[config.mk]
export PLATFORM = ihp-sg13g2
export DESIGN_NAME = multicycle_ctrl_flat
export DESIGN_NICKNAME = d
export VERILOG_FILES = /design/src/rtl/multicycle_ctrl_if.sv /design/src/rtl/multicycle_ctrl.sv /design/src/flat_wrapper.sv
export SDC_FILE = /design/constraint.sdc
export NUM_CORES = 1
export LEC_CHECK = 0
export BUFFER_PORTS_ARGS = -buffer_cell sg13g2_buf_1
export CAP_MARGIN = 20
export CELL_PAD_IN_SITES_DETAIL_PLACEMENT = 1
export CELL_PAD_IN_SITES_GLOBAL_PLACEMENT = 2
export CORE_UTILIZATION = 27
export DETAILED_ROUTE_END_ITERATION = 8
export GPL_ROUTABILITY_DRIVEN = 1
export PLACE_DENSITY = 0.93
export REMOVE_ABC_BUFFERS = 1
export SLEW_MARGIN = 20
export SYNTH_ARGS = -nofsm -noshare
export SYNTH_HDL_FRONTEND = slang
export SYNTH_SLANG_ARGS = --single-unit
[constraint.sdc]
create_clock -name clock -period 3 [get_ports clock]
set_clock_uncertainty 0.05 [all_clocks]
set_input_delay 0.3 -clock clock [delete_from_list [all_inputs] [get_ports clock]]
set_output_delay 0.3 -clock clock [all_outputs]
set_load 0.03 [all_outputs]
[src/rtl/multicycle_ctrl_if.sv]
// multicycle_ctrl_if
// Bundle of control signals between the multicycle MIPS controller and the
// datapath it steers.
//
// Signals:
//   opcode, funct, zero       datapath -> controller (IR fields, ALU zero flag)
//   pc_write .. b_write       controller -> datapath, 1-bit enables/selects
//   pc_source, alu_src_b      controller -> datapath, mux selects
//   alu_op                    controller -> datapath, ALU operation
//   state_out, trap           controller -> observer, debug state and illegal flag
//
// Modports:
//   master  controller side
//   slave   datapath side
interface multicycle_ctrl_if;
  logic [5:0] opcode;
  logic [5:0] funct;
  logic       zero;

  logic       pc_write;
  logic       pc_write_cond;
  logic       iord;
  logic       mem_write;
  logic       mem_to_reg;
  logic       ir_write;
  logic       alu_src_a;
  logic       reg_write;
  logic       reg_dst;
  logic       a_write;
  logic       b_write;
  logic [1:0] pc_source;
  logic [1:0] alu_src_b;
  logic [2:0] alu_op;
  logic [3:0] state_out;
  logic       trap;

  modport master (
    input  opcode, funct, zero,
    output pc_write, pc_write_cond, iord, mem_write, mem_to_reg, ir_write,
           alu_src_a, reg_write, reg_dst, a_write, b_write,
           pc_source, alu_src_b, alu_op, state_out, trap
  );

  modport slave (
    output opcode, funct, zero,
    input  pc_write, pc_write_cond, iord, mem_write, mem_to_reg, ir_write,
           alu_src_a, reg_write, reg_dst, a_write, b_write,
           pc_source, alu_src_b, alu_op, state_out, trap
  );
endinterface

[src/rtl/multicycle_ctrl.sv]
// multicycle_ctrl
// Multicycle MIPS control unit: fetch with configurable memory wait depth,
// decode, and execute/writeback sequences for R-type (add/sub/and/xor),
// lw, sw, beq and j.
//
// Parameters:
//   MEM_WAIT  memory latency in cycles (0..7); FETCH and LW_MEM each last
//             MEM_WAIT+1 cycles.
//
// Ports:
//   clock  system clock, rising edge
//   reset  asynchronous, active-high
//   bus    multicycle_ctrl_if.master: opcode/funct/zero in, datapath controls,
//          state_out and trap out
//
// Build option:
//   ILLEGAL_TRAP_EN  when defined, an illegal opcode or funct parks the
//                    controller in TRAP (trap=1) until reset. When undefined,
//                    an illegal instruction retires as a NOP back to FETCH and
//                    trap is tied to 0.
//
// State table:
//   state   | meaning
//   FETCH   | present PC to memory, wait MEM_WAIT cycles for read data
//   IR_LOAD | latch instruction, PC <= PC+4
//   DECODE  | load A/B, compute branch target into ALUOut, dispatch on opcode
//   EXEC_R  | R-type ALU operation selected by funct
//   R_WB    | write ALU result to rd
//   ADDR    | compute effective address base+imm
//   LW_MEM  | present data address, wait MEM_WAIT cycles
//   LW_WB   | write loaded data to rt
//   SW_MEM  | single-cycle memory write
//   BRANCH  | compare A-B, conditional PC write with branch target
//   JUMP    | PC <= jump target
//   TRAP    | illegal instruction, held until reset
module multicycle_ctrl #(
  parameter int MEM_WAIT = 2
) (
  input  logic              clock,
  input  logic              reset,
  multicycle_ctrl_if.master bus
);

  typedef enum logic [3:0] {
    FETCH   = 4'd0,
    IR_LOAD = 4'd1,
    DECODE  = 4'd2,
    EXEC_R  = 4'd3,
    R_WB    = 4'd4,
    ADDR    = 4'd5,
    LW_MEM  = 4'd6,
    LW_WB   = 4'd7,
    SW_MEM  = 4'd8,
    BRANCH  = 4'd9,
    JUMP    = 4'd10,
    TRAP    = 4'd15
  } state_t;

  localparam logic [5:0] OP_R   = 6'h00;
  localparam logic [5:0] OP_J   = 6'h02;
  localparam logic [5:0] OP_BEQ = 6'h04;
  localparam logic [5:0] OP_LW  = 6'h23;
  localparam logic [5:0] OP_SW  = 6'h2B;

  localparam logic [5:0] FN_ADD = 6'h20;
  localparam logic [5:0] FN_SUB = 6'h22;
  localparam logic [5:0] FN_AND = 6'h24;
  localparam logic [5:0] FN_XOR = 6'h26;

  localparam logic [2:0] ALU_LOAD = 3'd0;
  localparam logic [2:0] ALU_ADD  = 3'd1;
  localparam logic [2:0] ALU_SUB  = 3'd2;
  localparam logic [2:0] ALU_AND  = 3'd3;
  localparam logic [2:0] ALU_XOR  = 3'd6;

  localparam logic [2:0] WAIT_LAST = 3'(MEM_WAIT);

`ifdef ILLEGAL_TRAP_EN
  localparam state_t ILLEGAL_NEXT = TRAP;
`else
  localparam state_t ILLEGAL_NEXT = FETCH;
`endif

  state_t     state;
  state_t     state_next;
  logic [2:0] wait_cnt;
  logic       wait_done;
  // Load/store direction captured in DECODE so ADDR does not depend on
  // opcode being stable afterwards.
  logic       is_load;
  logic       fn_legal;
  logic [2:0] fn_alu_op;

  assign wait_done = !(wait_cnt < WAIT_LAST);

  always_comb begin
    fn_legal  = 1'b1;
    fn_alu_op = ALU_LOAD;
    case (bus.funct)
      FN_ADD:  fn_alu_op = ALU_ADD;
      FN_SUB:  fn_alu_op = ALU_SUB;
      FN_AND:  fn_alu_op = ALU_AND;
      FN_XOR:  fn_alu_op = ALU_XOR;
      default: fn_legal  = 1'b0;
    endcase
  end

  // State register, wait counter and load/store flag.
  always_ff @(posedge clock or posedge reset) begin
    if (reset) begin
      state    <= FETCH;
      wait_cnt <= 3'd0;
      is_load  <= 1'b0;
    end else begin
      state <= state_next;
      // Counts only while a wait state is held; any entry into FETCH or
      // LW_MEM therefore starts from zero.
      if ((state == FETCH || state == LW_MEM) && state_next == state)
        wait_cnt <= wait_cnt + 3'd1;
      else
        wait_cnt <= 3'd0;
      if (state == DECODE)
        is_load <= (bus.opcode == OP_LW);
    end
  end

  // Next-state logic.
  always_comb begin
    state_next = state;
    case (state)
      FETCH:   if (wait_done) state_next = IR_LOAD;
      IR_LOAD: state_next = DECODE;
      DECODE: begin
        case (bus.opcode)
          OP_R:         state_next = EXEC_R;
          OP_LW, OP_SW: state_next = ADDR;
          OP_BEQ:       state_next = BRANCH;
          OP_J:         state_next = JUMP;
          default:      state_next = ILLEGAL_NEXT;
        endcase
      end
      EXEC_R:  state_next = fn_legal ? R_WB : ILLEGAL_NEXT;
      R_WB:    state_next = FETCH;
      ADDR:    state_next = is_load ? LW_MEM : SW_MEM;
      LW_MEM:  if (wait_done) state_next = LW_WB;
      LW_WB:   state_next = FETCH;
      SW_MEM:  state_next = FETCH;
      BRANCH:  state_next = FETCH;
      JUMP:    state_next = FETCH;
`ifdef ILLEGAL_TRAP_EN
      TRAP:    state_next = TRAP;
`else
      TRAP:    state_next = FETCH;
`endif
      default: state_next = FETCH;
    endcase
  end

  // Output decode.
  always_comb begin
    bus.pc_write      = 1'b0;
    bus.pc_write_cond = 1'b0;
    bus.iord          = 1'b0;
    bus.mem_write     = 1'b0;
    bus.mem_to_reg    = 1'b0;
    bus.ir_write      = 1'b0;
    bus.alu_src_a     = 1'b0;
    bus.reg_write     = 1'b0;
    bus.reg_dst       = 1'b0;
    bus.a_write       = 1'b0;
    bus.b_write       = 1'b0;
    bus.pc_source     = 2'b00;
    bus.alu_src_b     = 2'b00;
    bus.alu_op        = ALU_LOAD;
    bus.trap          = 1'b0;
    bus.state_out     = state;
    case (state)
      FETCH: begin
        bus.alu_src_b = 2'b01;
        bus.alu_op    = ALU_ADD;
      end
      IR_LOAD: begin
        bus.ir_write  = 1'b1;
        bus.pc_write  = 1'b1;
        bus.alu_src_b = 2'b01;
        bus.alu_op    = ALU_ADD;
      end
      DECODE: begin
        bus.a_write   = 1'b1;
        bus.b_write   = 1'b1;
        bus.alu_src_b = 2'b11;
        bus.alu_op    = ALU_ADD;
      end
      EXEC_R: begin
        bus.alu_src_a = 1'b1;
        bus.alu_op    = fn_alu_op;
      end
      R_WB: begin
        bus.reg_write = 1'b1;
        bus.reg_dst   = 1'b1;
      end
      ADDR: begin
        bus.alu_src_a = 1'b1;
        bus.alu_src_b = 2'b10;
        bus.alu_op    = ALU_ADD;
      end
      LW_MEM: bus.iord = 1'b1;
      LW_WB: begin
        bus.reg_write  = 1'b1;
        bus.mem_to_reg = 1'b1;
        bus.iord       = 1'b1;
      end
      SW_MEM: begin
        bus.iord      = 1'b1;
        bus.mem_write = 1'b1;
      end
      BRANCH: begin
        bus.alu_src_a     = 1'b1;
        bus.alu_op        = ALU_SUB;
        bus.pc_write_cond = 1'b1;
        bus.pc_source     = 2'b01;
      end
      JUMP: begin
        bus.pc_write  = 1'b1;
        bus.pc_source = 2'b10;
      end
`ifdef ILLEGAL_TRAP_EN
      TRAP: bus.trap = 1'b1;
`endif
      default: ;
    endcase
  end

endmodule

[src/flat_wrapper.sv]
// flat-port wrapper written by rule: the top's interface ports become plain ports
module multicycle_ctrl_flat 
#(
  parameter int MEM_WAIT = 2
)
  (clock, reset, bus_opcode, bus_funct, bus_zero, bus_pc_write, bus_pc_write_cond, bus_iord, bus_mem_write, bus_mem_to_reg, bus_ir_write, bus_alu_src_a, bus_reg_write, bus_reg_dst, bus_a_write, bus_b_write, bus_pc_source, bus_alu_src_b, bus_alu_op, bus_state_out, bus_trap);
  multicycle_ctrl_if bus_i ();
  input  logic clock;
  input  logic reset;
  input wire logic [$bits(bus_i.opcode)-1:0] bus_opcode;
  input wire logic [$bits(bus_i.funct)-1:0] bus_funct;
  input wire logic [$bits(bus_i.zero)-1:0] bus_zero;
  output wire logic [$bits(bus_i.pc_write)-1:0] bus_pc_write;
  output wire logic [$bits(bus_i.pc_write_cond)-1:0] bus_pc_write_cond;
  output wire logic [$bits(bus_i.iord)-1:0] bus_iord;
  output wire logic [$bits(bus_i.mem_write)-1:0] bus_mem_write;
  output wire logic [$bits(bus_i.mem_to_reg)-1:0] bus_mem_to_reg;
  output wire logic [$bits(bus_i.ir_write)-1:0] bus_ir_write;
  output wire logic [$bits(bus_i.alu_src_a)-1:0] bus_alu_src_a;
  output wire logic [$bits(bus_i.reg_write)-1:0] bus_reg_write;
  output wire logic [$bits(bus_i.reg_dst)-1:0] bus_reg_dst;
  output wire logic [$bits(bus_i.a_write)-1:0] bus_a_write;
  output wire logic [$bits(bus_i.b_write)-1:0] bus_b_write;
  output wire logic [$bits(bus_i.pc_source)-1:0] bus_pc_source;
  output wire logic [$bits(bus_i.alu_src_b)-1:0] bus_alu_src_b;
  output wire logic [$bits(bus_i.alu_op)-1:0] bus_alu_op;
  output wire logic [$bits(bus_i.state_out)-1:0] bus_state_out;
  output wire logic [$bits(bus_i.trap)-1:0] bus_trap;
  assign bus_i.opcode = bus_opcode;
  assign bus_i.funct = bus_funct;
  assign bus_i.zero = bus_zero;
  assign bus_pc_write = bus_i.pc_write;
  assign bus_pc_write_cond = bus_i.pc_write_cond;
  assign bus_iord = bus_i.iord;
  assign bus_mem_write = bus_i.mem_write;
  assign bus_mem_to_reg = bus_i.mem_to_reg;
  assign bus_ir_write = bus_i.ir_write;
  assign bus_alu_src_a = bus_i.alu_src_a;
  assign bus_reg_write = bus_i.reg_write;
  assign bus_reg_dst = bus_i.reg_dst;
  assign bus_a_write = bus_i.a_write;
  assign bus_b_write = bus_i.b_write;
  assign bus_pc_source = bus_i.pc_source;
  assign bus_alu_src_b = bus_i.alu_src_b;
  assign bus_alu_op = bus_i.alu_op;
  assign bus_state_out = bus_i.state_out;
  assign bus_trap = bus_i.trap;
  multicycle_ctrl #(.MEM_WAIT(MEM_WAIT)) u_core (.clock(clock), .reset(reset), .bus(bus_i));
endmodule
# After elaboration in Yosys (flattened, before gate mapping)
# Index checks and enable logic that the tools add are counted.
# classes
add_sub_neg	1
multipliers	0
div	0
magnitude_cmp	1
eq_ne	19
shifts	0
mux	22
bitwise	0
n_reduce_logical	12
# ops
operator	count
equality test 6 bit, second input constant	6
case mux 4 bit (6 select lines)	1
equality test 4 x 3 -> 1 bit, second input constant	4
case mux 4 bit (4 select lines)	1
equality test 4 bit, second input constant	3
two-way mux 4 bit	3
case mux 3 bit (4 select lines)	1
two-way mux 1 bit	11
case mux 3 bit (3 select lines)	1
equality test 4 x 2 -> 1 bit, second input constant	2
OR reduction 2 bit	4
OR reduction 4 bit	2
equality test 6 x 2 -> 1 bit, second input constant	1
equality test 6 x 3 -> 1 bit, second input constant	1
zero test 6 bit	1
two-way mux 3 bit	2
case mux 2 bit (3 select lines)	1
OR reduction 3 bit	2
equality test 4 x 1 -> 1 bit, second input constant	1
equality test 4 bit	1
zero test 4 bit	1
case mux 2 bit (2 select lines)	1
adder 3 x 1 -> 3 bit, second input constant	1
less-than comparator 3 x 2 -> 1 bit, second input constant	1
other kinds (2)	2
# totals
ff_bits	8
latchBits	0
ramBits	0
rom_bits	0
input_bits	15
n_memories	0

# Logic depth before layout (Yosys ltp)
# Gate-level depths: netlist of the first run.
# logic_depth
depth_word	8
depth_mapped	5
mapped_depth_nobuf	4

# Least setup slack after synthesis of the first run
# OpenSTA, ideal clock, no wires.
# synth_timing
path_kind	register to output
startpoint	register u_core.state[2] (netlist: u_core.bus.state_out[2])
endpoint	output bus_reg_write
arrival_time_ns	1.158
required_time_ns	2.650
slack_ns	1.492
stages_incl_launch_ff	5
cell_sequence	dfrbpq_1 > buf_1 > nand2b_1 > nor3_1 > or2_1
# synth_between
elab_chain_cells	3
elab_cells_between_ends	4
classes_between	eq/ne: 2; mux: 1; reduce/logical: 1
# synth_lines
element	line_no	text
start, declared	multicycle_ctrl.sv:84	state_t state;
start signal, assigned	multicycle_ctrl.sv:115	state <= state_next;
equality test 4 x 3 -> 1 bit	multicycle_ctrl.sv:177	case (state)
OR reduction 2 bit (no line) *	-	
two-way mux 1 bit *	multicycle_ctrl.sv:177	
end, declared	flat_wrapper.sv:20	output wire logic [$bits(bus_i.reg_write)-1:0] bus_reg_write;
# Mark *: on every way between the ends. The rest lies on a longest branch, timed or not.

# Worst setup path in the final report of the first run
# layout_timing
startpoint	register u_core.state[2] (netlist: u_core.bus.state_out[2])
endpoint	output bus_alu_op[0]
# layout_between
elab_chain_cells	3
elab_cells_between_ends	8
classes_between	eq/ne: 5; mux: 1; reduce/logical: 2
# layout_lines
element	line_no	text
equality test 4 x 1 -> 1 bit, or another cell as far along	multicycle_ctrl.sv:177	
OR reduction 4 bit (no line)	-	
case mux 3 bit (3 select lines) *	multicycle_ctrl.sv:177	
end, declared	flat_wrapper.sv:26	output wire logic [$bits(bus_i.alu_op)-1:0] bus_alu_op;
# Marked as above.

==> impl_results.md, run 1 <==
- DRT iter0 DRCs: 56
- Clk sinks: 7
- Filler cells: 312
- Routed WL: 2990 microns
- Post-synth top area share: 29.7%
- R2R depth: 5
- Slew Limit Headroom: 90.5%
- Share of cells above drive strength 1: 5.38%
- Critical-path top delay cell: nand4_1
- Fin crit period: 1.59 ns
- Grt ovf: 0
- Top delay family on crit path: simple AND/OR/NAND/NOR gates
- Top achievable clock speed: 629 MHz
- Metal4 wire len: 44 microns
- Main flop type after synthesis: dfrbpq_1
- Synth top cells by count: 11 x nor2_1, 10 x o21ai_1, 8 x nand2b_1, 7 x dfrbpq_1, 7 x nand2_1
- Max cap viols: 0
- Vias per cell: 5.67
- Synth Register Bits: 7
- CTS Root Cell: buf_2
- Actual slew at the worst max-slew pin: 0.237 ns
- Post-Place Cells: 126
- CP required: 2.65 ns
- Cell taking the most area after synthesis: dfrbpq_1
- DR vias: 737
- Initial antenna violation count: 0
- Sum of negative setup slack: 0 ns
- WL/cell: 23.0 microns
- CTS H-tree depth: 1
- CP cell instances: buf_1 -> nor2_1 -> nand4_1 -> o21ai_1 -> buf_1
- Core ar.: 3920 sq um
- CP endpoint: bus_alu_op[0]
- R2r endpoint: u_core.wait_cnt[0]
- Power after layout: 0.000409 W
- Pwr dens: 293 nW/um^2
- Area Overhead vs Synth: 20.9%
- TritonCTS clock tree: built
- Worst-Skew Late Latency: 0.15 ns
- Max-fanout violation count: 0
- Most frequent CP cell: buf_1
- Worst vdd ir: 1300 uV
- Startpoint Class: flip-flop
- CP startpoint: u_core.bus.state_out[2]
- Share of the yosys chip area belonging to registers: 29.7%
- Die W: 100 microns
- N_diodes: 0
- Synth unique cells: 27
- Resize count post-CTS: 0
- GR Util All Layers: 4.35%
- Net count, final: 146
- Fin crit share: 53.0%
- Vias in the first global route: 794
- Final GP Congestion: 0.486
- Routed Antenna Nets: 0
- Tapcells: 0
- CP arrival: 1.24 ns
- Most numerous cell in the Yosys netlist: nor2_1
- Delay of the slowest critical-path stage: 0.25 ns
- Mapped Cells: 92
- Fin cells: 130
- FP Rows: 16
- Num CTS Buffers: 3
- CP endpoint kind: output port
- Pin count of the biggest net entering global routing: 9
- Hold buffers post-CTS: 0
- Clock Tree Buf Depth: 2
- Metal2 WL: 1570 microns
- Post-route setup slack: 1.41 ns
- Worst path depth: 5
- Boundary Pins: 38
- LEAKAGE: 148 nW
- Crit Path Category: flip-flop to output port
- Setup repair after global routing missed its margin: false
- Detailed-route DRC error count: 0
- Status: completed
- WHS: 0.231 ns
- Start of the worst register-to-register path: u_core.bus.state_out[2]
- Pre-antenna DRT Iters: 4
- Clock Pin Slew Worst Setup and Hold Paths: 0.05 ns
- Height of the die: 100 microns
- Synth Area per Inst: 12.5 sq um
- Metal3 WL: 1370 microns
- Ys Warns: 1
- HPWL Detailed: 2580 microns
- Pre-CTS WS: 1.53 ns
- WP buf/inv: 2
- Post-Synthesis Cell Area: 1150 sq um
- Hold Violations, Final: 0
- Initial cell density of the core: 29.4%
- First-pass GRT wire length: 4970 microns
- PortBufs: 35
- Post-CTS setup buffers: 0
- Min-delay worst type: flip-flop to flip-flop
- Final setup viols: 0
- Dominant cells by area after synthesis: dfrbpq_1 30%, o21ai_1 7.9%, nor2_1 6.9%
- Die ar.: 10100 sq um
- Reg2Reg Setup Slack: 1.74 ns
- Max Slew Vio Count: 0
- Worst Path Max Fanout: 8
==> through the flow <==
| step | cell area, sq um | util [%] |
|---|---|---|
| finish | 1400 | 35.6 |
| global route | 1400 | 35.6 |
| CTS | 1400 | 35.6 |
| detailed placement | 1360 | 34.8 |
| global placement | 1360 | 34.8 |
| floorplan | 1070 | - |
==> worst register-to-register path: stages, from the launching register on <==
cell,delay (ns)
dfrbpq_1,0.24
buf_1,0.17
or2_2,0.20
nor3_2,0.11
nand4_1,0.17
a221oi_1,0.18
==> placed cells by master, fill, tap and decap left out, drive strengths merged <==
cell and count:
and3 1, or2 5, xnor2 1, nor2 11, dfrbpq 7, nand4 2
nand2 7, a21o 1, nor4 4, o21ai 10, nor2b 5, a21oi 4
buf 43, a221oi 2, nand2b 9, tielo 1, nor3 4, or3 1
a22oi 1, nand3 2, and2 3, inv 6
==> final cells by class <==
| type | instances | area [sq um] | area share (%) |
|---|---|---|---|
| flip-flops and latches | 7 | 343 | 24.6 |
| clock inverters | 1 | 5.44 | 0.390 |
| multi-input cells | 73 | 695 | 49.8 |
| repair buffers | 40 | 290 | 20.8 |
| clock buffers | 3 | 27.2 | 1.95 |
| inverters | 5 | 27.2 | 1.95 |
| tie cells | 1 | 7.26 | 0.520 |
==> worst min path at each step <==
stage                        from                  to  slack (ns)  cells after the start
3_3_place_gp   u_core.wait_cnt[0]  u_core.wait_cnt[0]        0.22                      1
3_5_place_dp   u_core.wait_cnt[0]  u_core.wait_cnt[0]        0.22                      1
2_1_floorplan  u_core.wait_cnt[0]  u_core.wait_cnt[0]        0.20                      1
6_report       u_core.wait_cnt[0]  u_core.wait_cnt[0]        0.23                      1
4_1_cts        u_core.wait_cnt[0]  u_core.wait_cnt[0]        0.24                      1
5_1_grt        u_core.wait_cnt[0]  u_core.wait_cnt[0]        0.26                      1
==> sequential cells by signal (all words and copies together) (netlist names) <==
| name | cells |
|---|---|
| u_core.bus.state_out | 4 |
| u_core.wait_cnt | 2 |
| u_core.is_load | 1 |
==> power breakdown <==
part | internal, W | switching, W | total, W
sequential | 0.000162 | 0.0000163 | 0.000178
clock | 0.0000207 | 0.0000211 | 0.0000419
combinational | 0.0000693 | 0.000119 | 0.000189
total | 0.000252 | 0.000157 | 0.000409
==> kinds of logic (layout without fill, tap and decap cells) <==
logic type,Yosys count,after routing,share of synthesized area [%]
other,1,1,0.629
buffers and inverters,11,49,9.43
AO/OA/AOI/OAI,18,18,15.6
AND/OR/NAND/NOR,54,54,43.4
XOR/XNOR,1,1,1.26
flip-flops,7,7,29.7
==> routing by layer <==
| metal | part of all wire (%) | GRT usage [%] | vias to the layer above |
|---|---|---|---|
| Metal1 | - | - | 390 |
| Metal2 | 53 | 11.6 | 338 |
| Metal3 | 46 | 6.41 | 9 |
| Metal4 | 1.5 | 0 | 0 |
| Metal5 | 0 | 0 | - |
(Power assumes the default switching activity.)
==> run 2, diff against run 1 <==
CORE_UTILIZATION = 23   (was 27)
PLACE_DENSITY = 0.85   (was 0.93)
clock period = 1.3 ns   (was 3 ns; I/O delays follow)
==> impl_results.md, run 2 (same netlist as run 1, synthesis figures left out) <==
- Status: completed
- Power after layout: 0.00101 W
- R2R depth: 4
- CP required: 1.12 ns
- Setup repair after global routing missed its margin: true
- Most frequent cells in the layout: 42 x buf_1, 11 x nor2_1, 10 x o21ai_1
- WP buf/inv: 3
- Hold Violations, Final: 0
- Num CTS Buffers: 3
- Fin cells: 135
- Most common cell after layout, fill and taps aside: buf_1
- Fin crit share: 92.7%
- Vias in the first global route: 733
- WL/cell: 23.8 microns
- Max FFs per register: 4
- Actual slew at the worst max-slew pin: 0.189 ns
- Tapcells: 0
- Start of the worst register-to-register path: u_core.bus.state_out[0]
- Worst Path Max Fanout: 7
- CTS Root Cell: buf_4
- Hold endpoint: u_core.is_load
- Max Slew Vio Count: 0
- FP Rows: 18
- Delay of the slowest critical-path stage: 0.25 ns
- Crit Path Category: flip-flop to output port
- LEAKAGE: 199 nW
- Net count, final: 151
- WHS: 0.120 ns
- PortBufs: 35
- Hold_sp: bus_opcode[3]
- Grt ovf: 0
- Pre-antenna DRT Iters: 4
- Min-delay worst type: primary input to flip-flop
- Metal2 Usage GRT: 11.7%
- Area Overhead vs Synth: 25.9%
- Pin count of the biggest net entering global routing: 8
- GR Util Metal3: 5.43%
- Core ar.: 4800 sq um
- Die W: 106 microns
- Height of the die: 106 microns
- Hold path cells: 2
- Worst vdd ir: 4830 uV
- Fin crit period: 1.20 ns
- Slew Limit Headroom: 92.5%
- R2r endpoint: u_core.wait_cnt[0]
- Max cap viols: 0
- DR vias: 716
- Clock Tree Buf Depth: 2
- Share of cells above drive strength 1: 7.41%
- Detailed-route DRC error count: 0
- Worst-Skew Late Latency: 0.16 ns
- Die ar.: 11200 sq um
- Pre-CTS WS: 0.152 ns
- Busiest layer in global routing: Metal2
- Metal4 Use GR: 0%
- Reg2Reg Setup Slack: 0.22 ns
- Routed Antenna Nets: 0
- Clock Pin Slew Worst Setup and Hold Paths: 0.04 ns
- DRT iter0 DRCs: 30
- CP arrival: 1.02 ns
- Post-Place Cells: 129
- N_diodes: 0
- Initial antenna violation count: 0
- Final GP Congestion: 0.492
- CP endpoint kind: output port
- TritonCTS clock tree: built
- GR Util All Layers: 4.08%
- Final setup viols: 0
- Clk sinks: 7
- First-pass GRT wire length: 5020 microns
- Pwr dens: 697 nW/um^2
- Most frequent CP cell: buf_1
- Vias per cell: 5.30
- Top delay family on crit path: buffers and inverters
- Sum of negative setup slack: 0 ns
- Max-fanout violation count: 0
- HPWL Detailed: 2820 microns
- Routed WL: 3210 microns
- Critical-path top delay cell: dfrbpq_1
- Initial cell density of the core: 24.0%
- Post-route setup slack: 0.0955 ns
- CTS H-tree depth: 1
- Boundary Pins: 38
- Startpoint Class: flip-flop
- CP cell instances: buf_1 -> nor2b_1 -> nand2_1 -> inv_1 -> buf_1
- Top achievable clock speed: 830 MHz
- Filler cells: 388
run 2: worst max-delay path by stage:
stage,start,end,slack [ns],depth (start not counted)
floorplan,u_core.bus.state_out[2],bus_alu_src_b[1],-0.10,3
global placement,bus_funct[5],bus_alu_op[0],0.19,6
detailed placement,bus_funct[5],bus_alu_op[1],0.15,6
CTS,u_core.bus.state_out[3],bus_alu_op[1],0.04,4
global route,u_core.bus.state_out[0],bus_pc_write_cond,-0.009,5
finish,u_core.bus.state_out[0],bus_pc_source[0],0.1,5
run 2: final cells by class:
| type | count | area [sq um] | area share (%) |
|---|---|---|---|
| clock buffer | 3 | 43.5 | 3.00 |
| timing repair buffer | 45 | 332 | 22.8 |
| tie | 1 | 7.26 | 0.499 |
| clock inverter | 1 | 5.44 | 0.375 |
| multi-input combinational | 73 | 695 | 47.8 |
| inverter | 5 | 27.2 | 1.87 |
| sequential | 7 | 343 | 23.6 |
run 2: routing by layer:
layer	vias up	wire length, microns
Metal1	404	-
Metal2	304	1940
Metal3	8	1250
Metal4	0	24
Metal5	-	0
run 2: report_power, final:
| part | switching, W | internal [W] |
|---|---|---|
| combinational | 0.000280 | 0.000168 |
| sequential | 0.0000483 | 0.000375 |
| clock | 0.0000563 | 0.0000866 |
run 2: worst reg2reg max path: cells and delay by family, from the launching register on:
| family | cells | stage delay, ns |
|---|---|---|
| AOI/OAI and AO/OA | 1 | 0.18 |
| DFF | 1 | 0.23 |
| and+or+nand+nor | 3 | 0.48 |
run 2: through the flow:
stage          cell area, sq um  util (%)
4_1_cts                    1430      29.9
5_1_grt                    1450      30.3
3_5_place_dp               1380      28.8
6_report                   1450      30.3
3_3_place_gp               1380      28.8
2_1_floorplan              1070         -
run 2: timing repair:
action | CTS | global route
gates resized for setup | 0 | 2
hold buffers | 0 | 0
setup buffers | 0 | 2
setup endpoints to repair | 0 | 5
==> run 3, diff against run 2 <==
PLACE_DENSITY = default   (was 0.85)
PLACE_DENSITY_LB_ADDON = 0.1   (was default)
REMOVE_ABC_BUFFERS = default   (was 1)
==> impl_results.md, run 3 (same netlist as run 1, synthesis figures left out) <==
- Status: completed
- R2R depth: 4
- Max Used Layer: Metal3
- PortBufs: 35
- Hold_sp: bus_opcode[3]
- Fin crit period: 1.19 ns
- Max FFs per register: 4
- Vias per cell: 5.30
- Post-Place Cell Area: 1380 sq um
- Metal4 wire len: 0 microns
- Tapcells: 0
- Area Overhead vs Synth: 26.1%
- Reg2Reg Setup Slack: 0.22 ns
- Combinational group share of total power: 43.0%
- Post-route setup slack: 0.110 ns
- CTS H-tree depth: 1
- Pre-CTS WS: 0.180 ns
- Detailed-route DRC error count: 0
- Final setup viols: 0
- CP required: 1.12 ns
- Hold endpoint: u_core.is_load
- Max Slew Vio Count: 0
- Min-delay worst type: primary input to flip-flop
- Pre-antenna DRT Iters: 3
- Start of the worst register-to-register path: u_core.bus.state_out[0]
- Grt ovf: 0
- Metal3 WL: 1430 microns
- Syn Nets: 107
- Top achievable clock speed: 840 MHz
- Routed WL: 3100 microns
- Sw frac: 37.4%
- TritonCTS clock tree: built
- Hold Violations, Final: 0
- Fin crit share: 91.6%
- CP endpoint kind: output port
- R2r endpoint: u_core.wait_cnt[0]
- GR Util All Layers: 4.08%
- Die ar.: 11200 sq um
- Seq pwr share: 42.8%
- Power after layout: 0.00100 W
- Worst Path Max Fanout: 8
- Sum of negative setup slack: 0 ns
- Initial cell density of the core: 24.0%
- Vias in the first global route: 782
- LEAKAGE: 198 nW
- WL/cell: 23.3 microns
- Clk pwr share: 14.3%
- Final GP Congestion: 0.497
- CP arrival: 1.01 ns
- Worst vdd ir: 4260 uV
- Share of cells above drive strength 1: 9.77%
- Boundary Pins: 38
- Worst-Skew Late Latency: 0.16 ns
- Crit Path Category: flip-flop to output port
- Switching power: 0.000375 W
- DR vias: 705
- CTS Root Cell: buf_4
- FP Rows: 18
- Startpoint Class: flip-flop
- Clk sinks: 7
- Internal power: 0.000626 W
- Pin count of the biggest net entering global routing: 9
- Hold path cells: 2
- First-pass GRT wire length: 4820 microns
- DRT iter0 DRCs: 18
- Setup repair after global routing missed its margin: false
- Slew Limit Headroom: 91.7%
- Most frequent cells in the layout: 41 x buf_1, 11 x nor2_1, 10 x o21ai_1
- Core ar.: 4800 sq um
- HPWL Detailed: 2720 microns
- Net count, final: 149
- Clock Pin Slew Worst Setup and Hold Paths: 0.04 ns
- Actual slew at the worst max-slew pin: 0.208 ns
- Clock Tree Buf Depth: 2
- Metal2 WL: 1660 microns
- Routed Antenna Nets: 0
- Final instance area: 1460 sq um
- Die W: 106 microns
- Most common cell after layout, fill and taps aside: buf_1
- Max cap viols: 0
- Initial antenna violation count: 0
- N_diodes: 0
- Pwr dens: 688 nW/um^2
- Max-fanout violation count: 0
- Height of the die: 106 microns
- Num CTS Buffers: 3
-- run 3: per-layer routing --
| metal | up-vias | global-route usage [%] |
|---|---|---|
| Metal2 | 308 | 9.95 |
| Metal4 | 0 | 0 |
| Metal3 | 0 | 6.72 |
| Metal1 | 397 | - |
| Metal5 | - | 0 |
-- run 3: worst max-delay path by stage --
| stage | from | endpoint |
|---|---|---|
| floorplan | u_core.bus.state_out[2] | bus_reg_write |
| global placement | bus_funct[5] | bus_alu_op[0] |
| detailed placement | u_core.bus.state_out[0] | bus_alu_op[1] |
| CTS | u_core.bus.state_out[0] | bus_pc_write_cond |
| global route | u_core.bus.state_out[1] | bus_pc_source[0] |
| finish | u_core.bus.state_out[0] | bus_alu_op[1] |
-- run 3: what timing repair did --
action                                  4_1_cts  5_1_grt
hold buffers                                  0        0
setup buffers                                 0        2
resized for setup                             1        3
pin swaps                                     0        0
endpoints found under the setup margin        1        6
-- run 3: layout make-up --
type,instances,area [sq um]
Inverter,5,27.2
Timing Repair Buffer,43,316
Fill cell,399,3350
Sequential cell,7,347
Tie cell,1,7.26
Multi-Input combinational cell,73,709
Clock buffer,3,43.5
Clock inverter,1,5.44
-- run 3: power groups by stage --
stage | Sequential, W | Clock, W | Combinational [W]
after floorplan | 0.000431 | 0 | 0.000360
after global placement | 0.000426 | 0 | 0.000430
after detailed placement | 0.000429 | 0 | 0.000434
after CTS | 0.000425 | 0.000148 | 0.000437
after global routing | 0.000436 | 0.000160 | 0.000475
final | 0.000428 | 0.000143 | 0.000430
-- run 3: worst max-delay path, cell delays in order, from the launching register on --
cell and delay (ns):
dfrbpq_2 0.23, buf_1 0.12, nor2b_1 0.16, nand2_1 0.12
o21ai_1 0.07, buf_2 0.14
-- run 3: stage by stage --
stage	std cells	util, %	hold WS [ns]
after global routing	133	30.3	0.122
after global placement	127	28.8	0.230
after CTS	131	29.9	0.115
after floorplan	92	-	0.161
after detailed placement	127	28.8	0.230
final	133	30.3	0.117
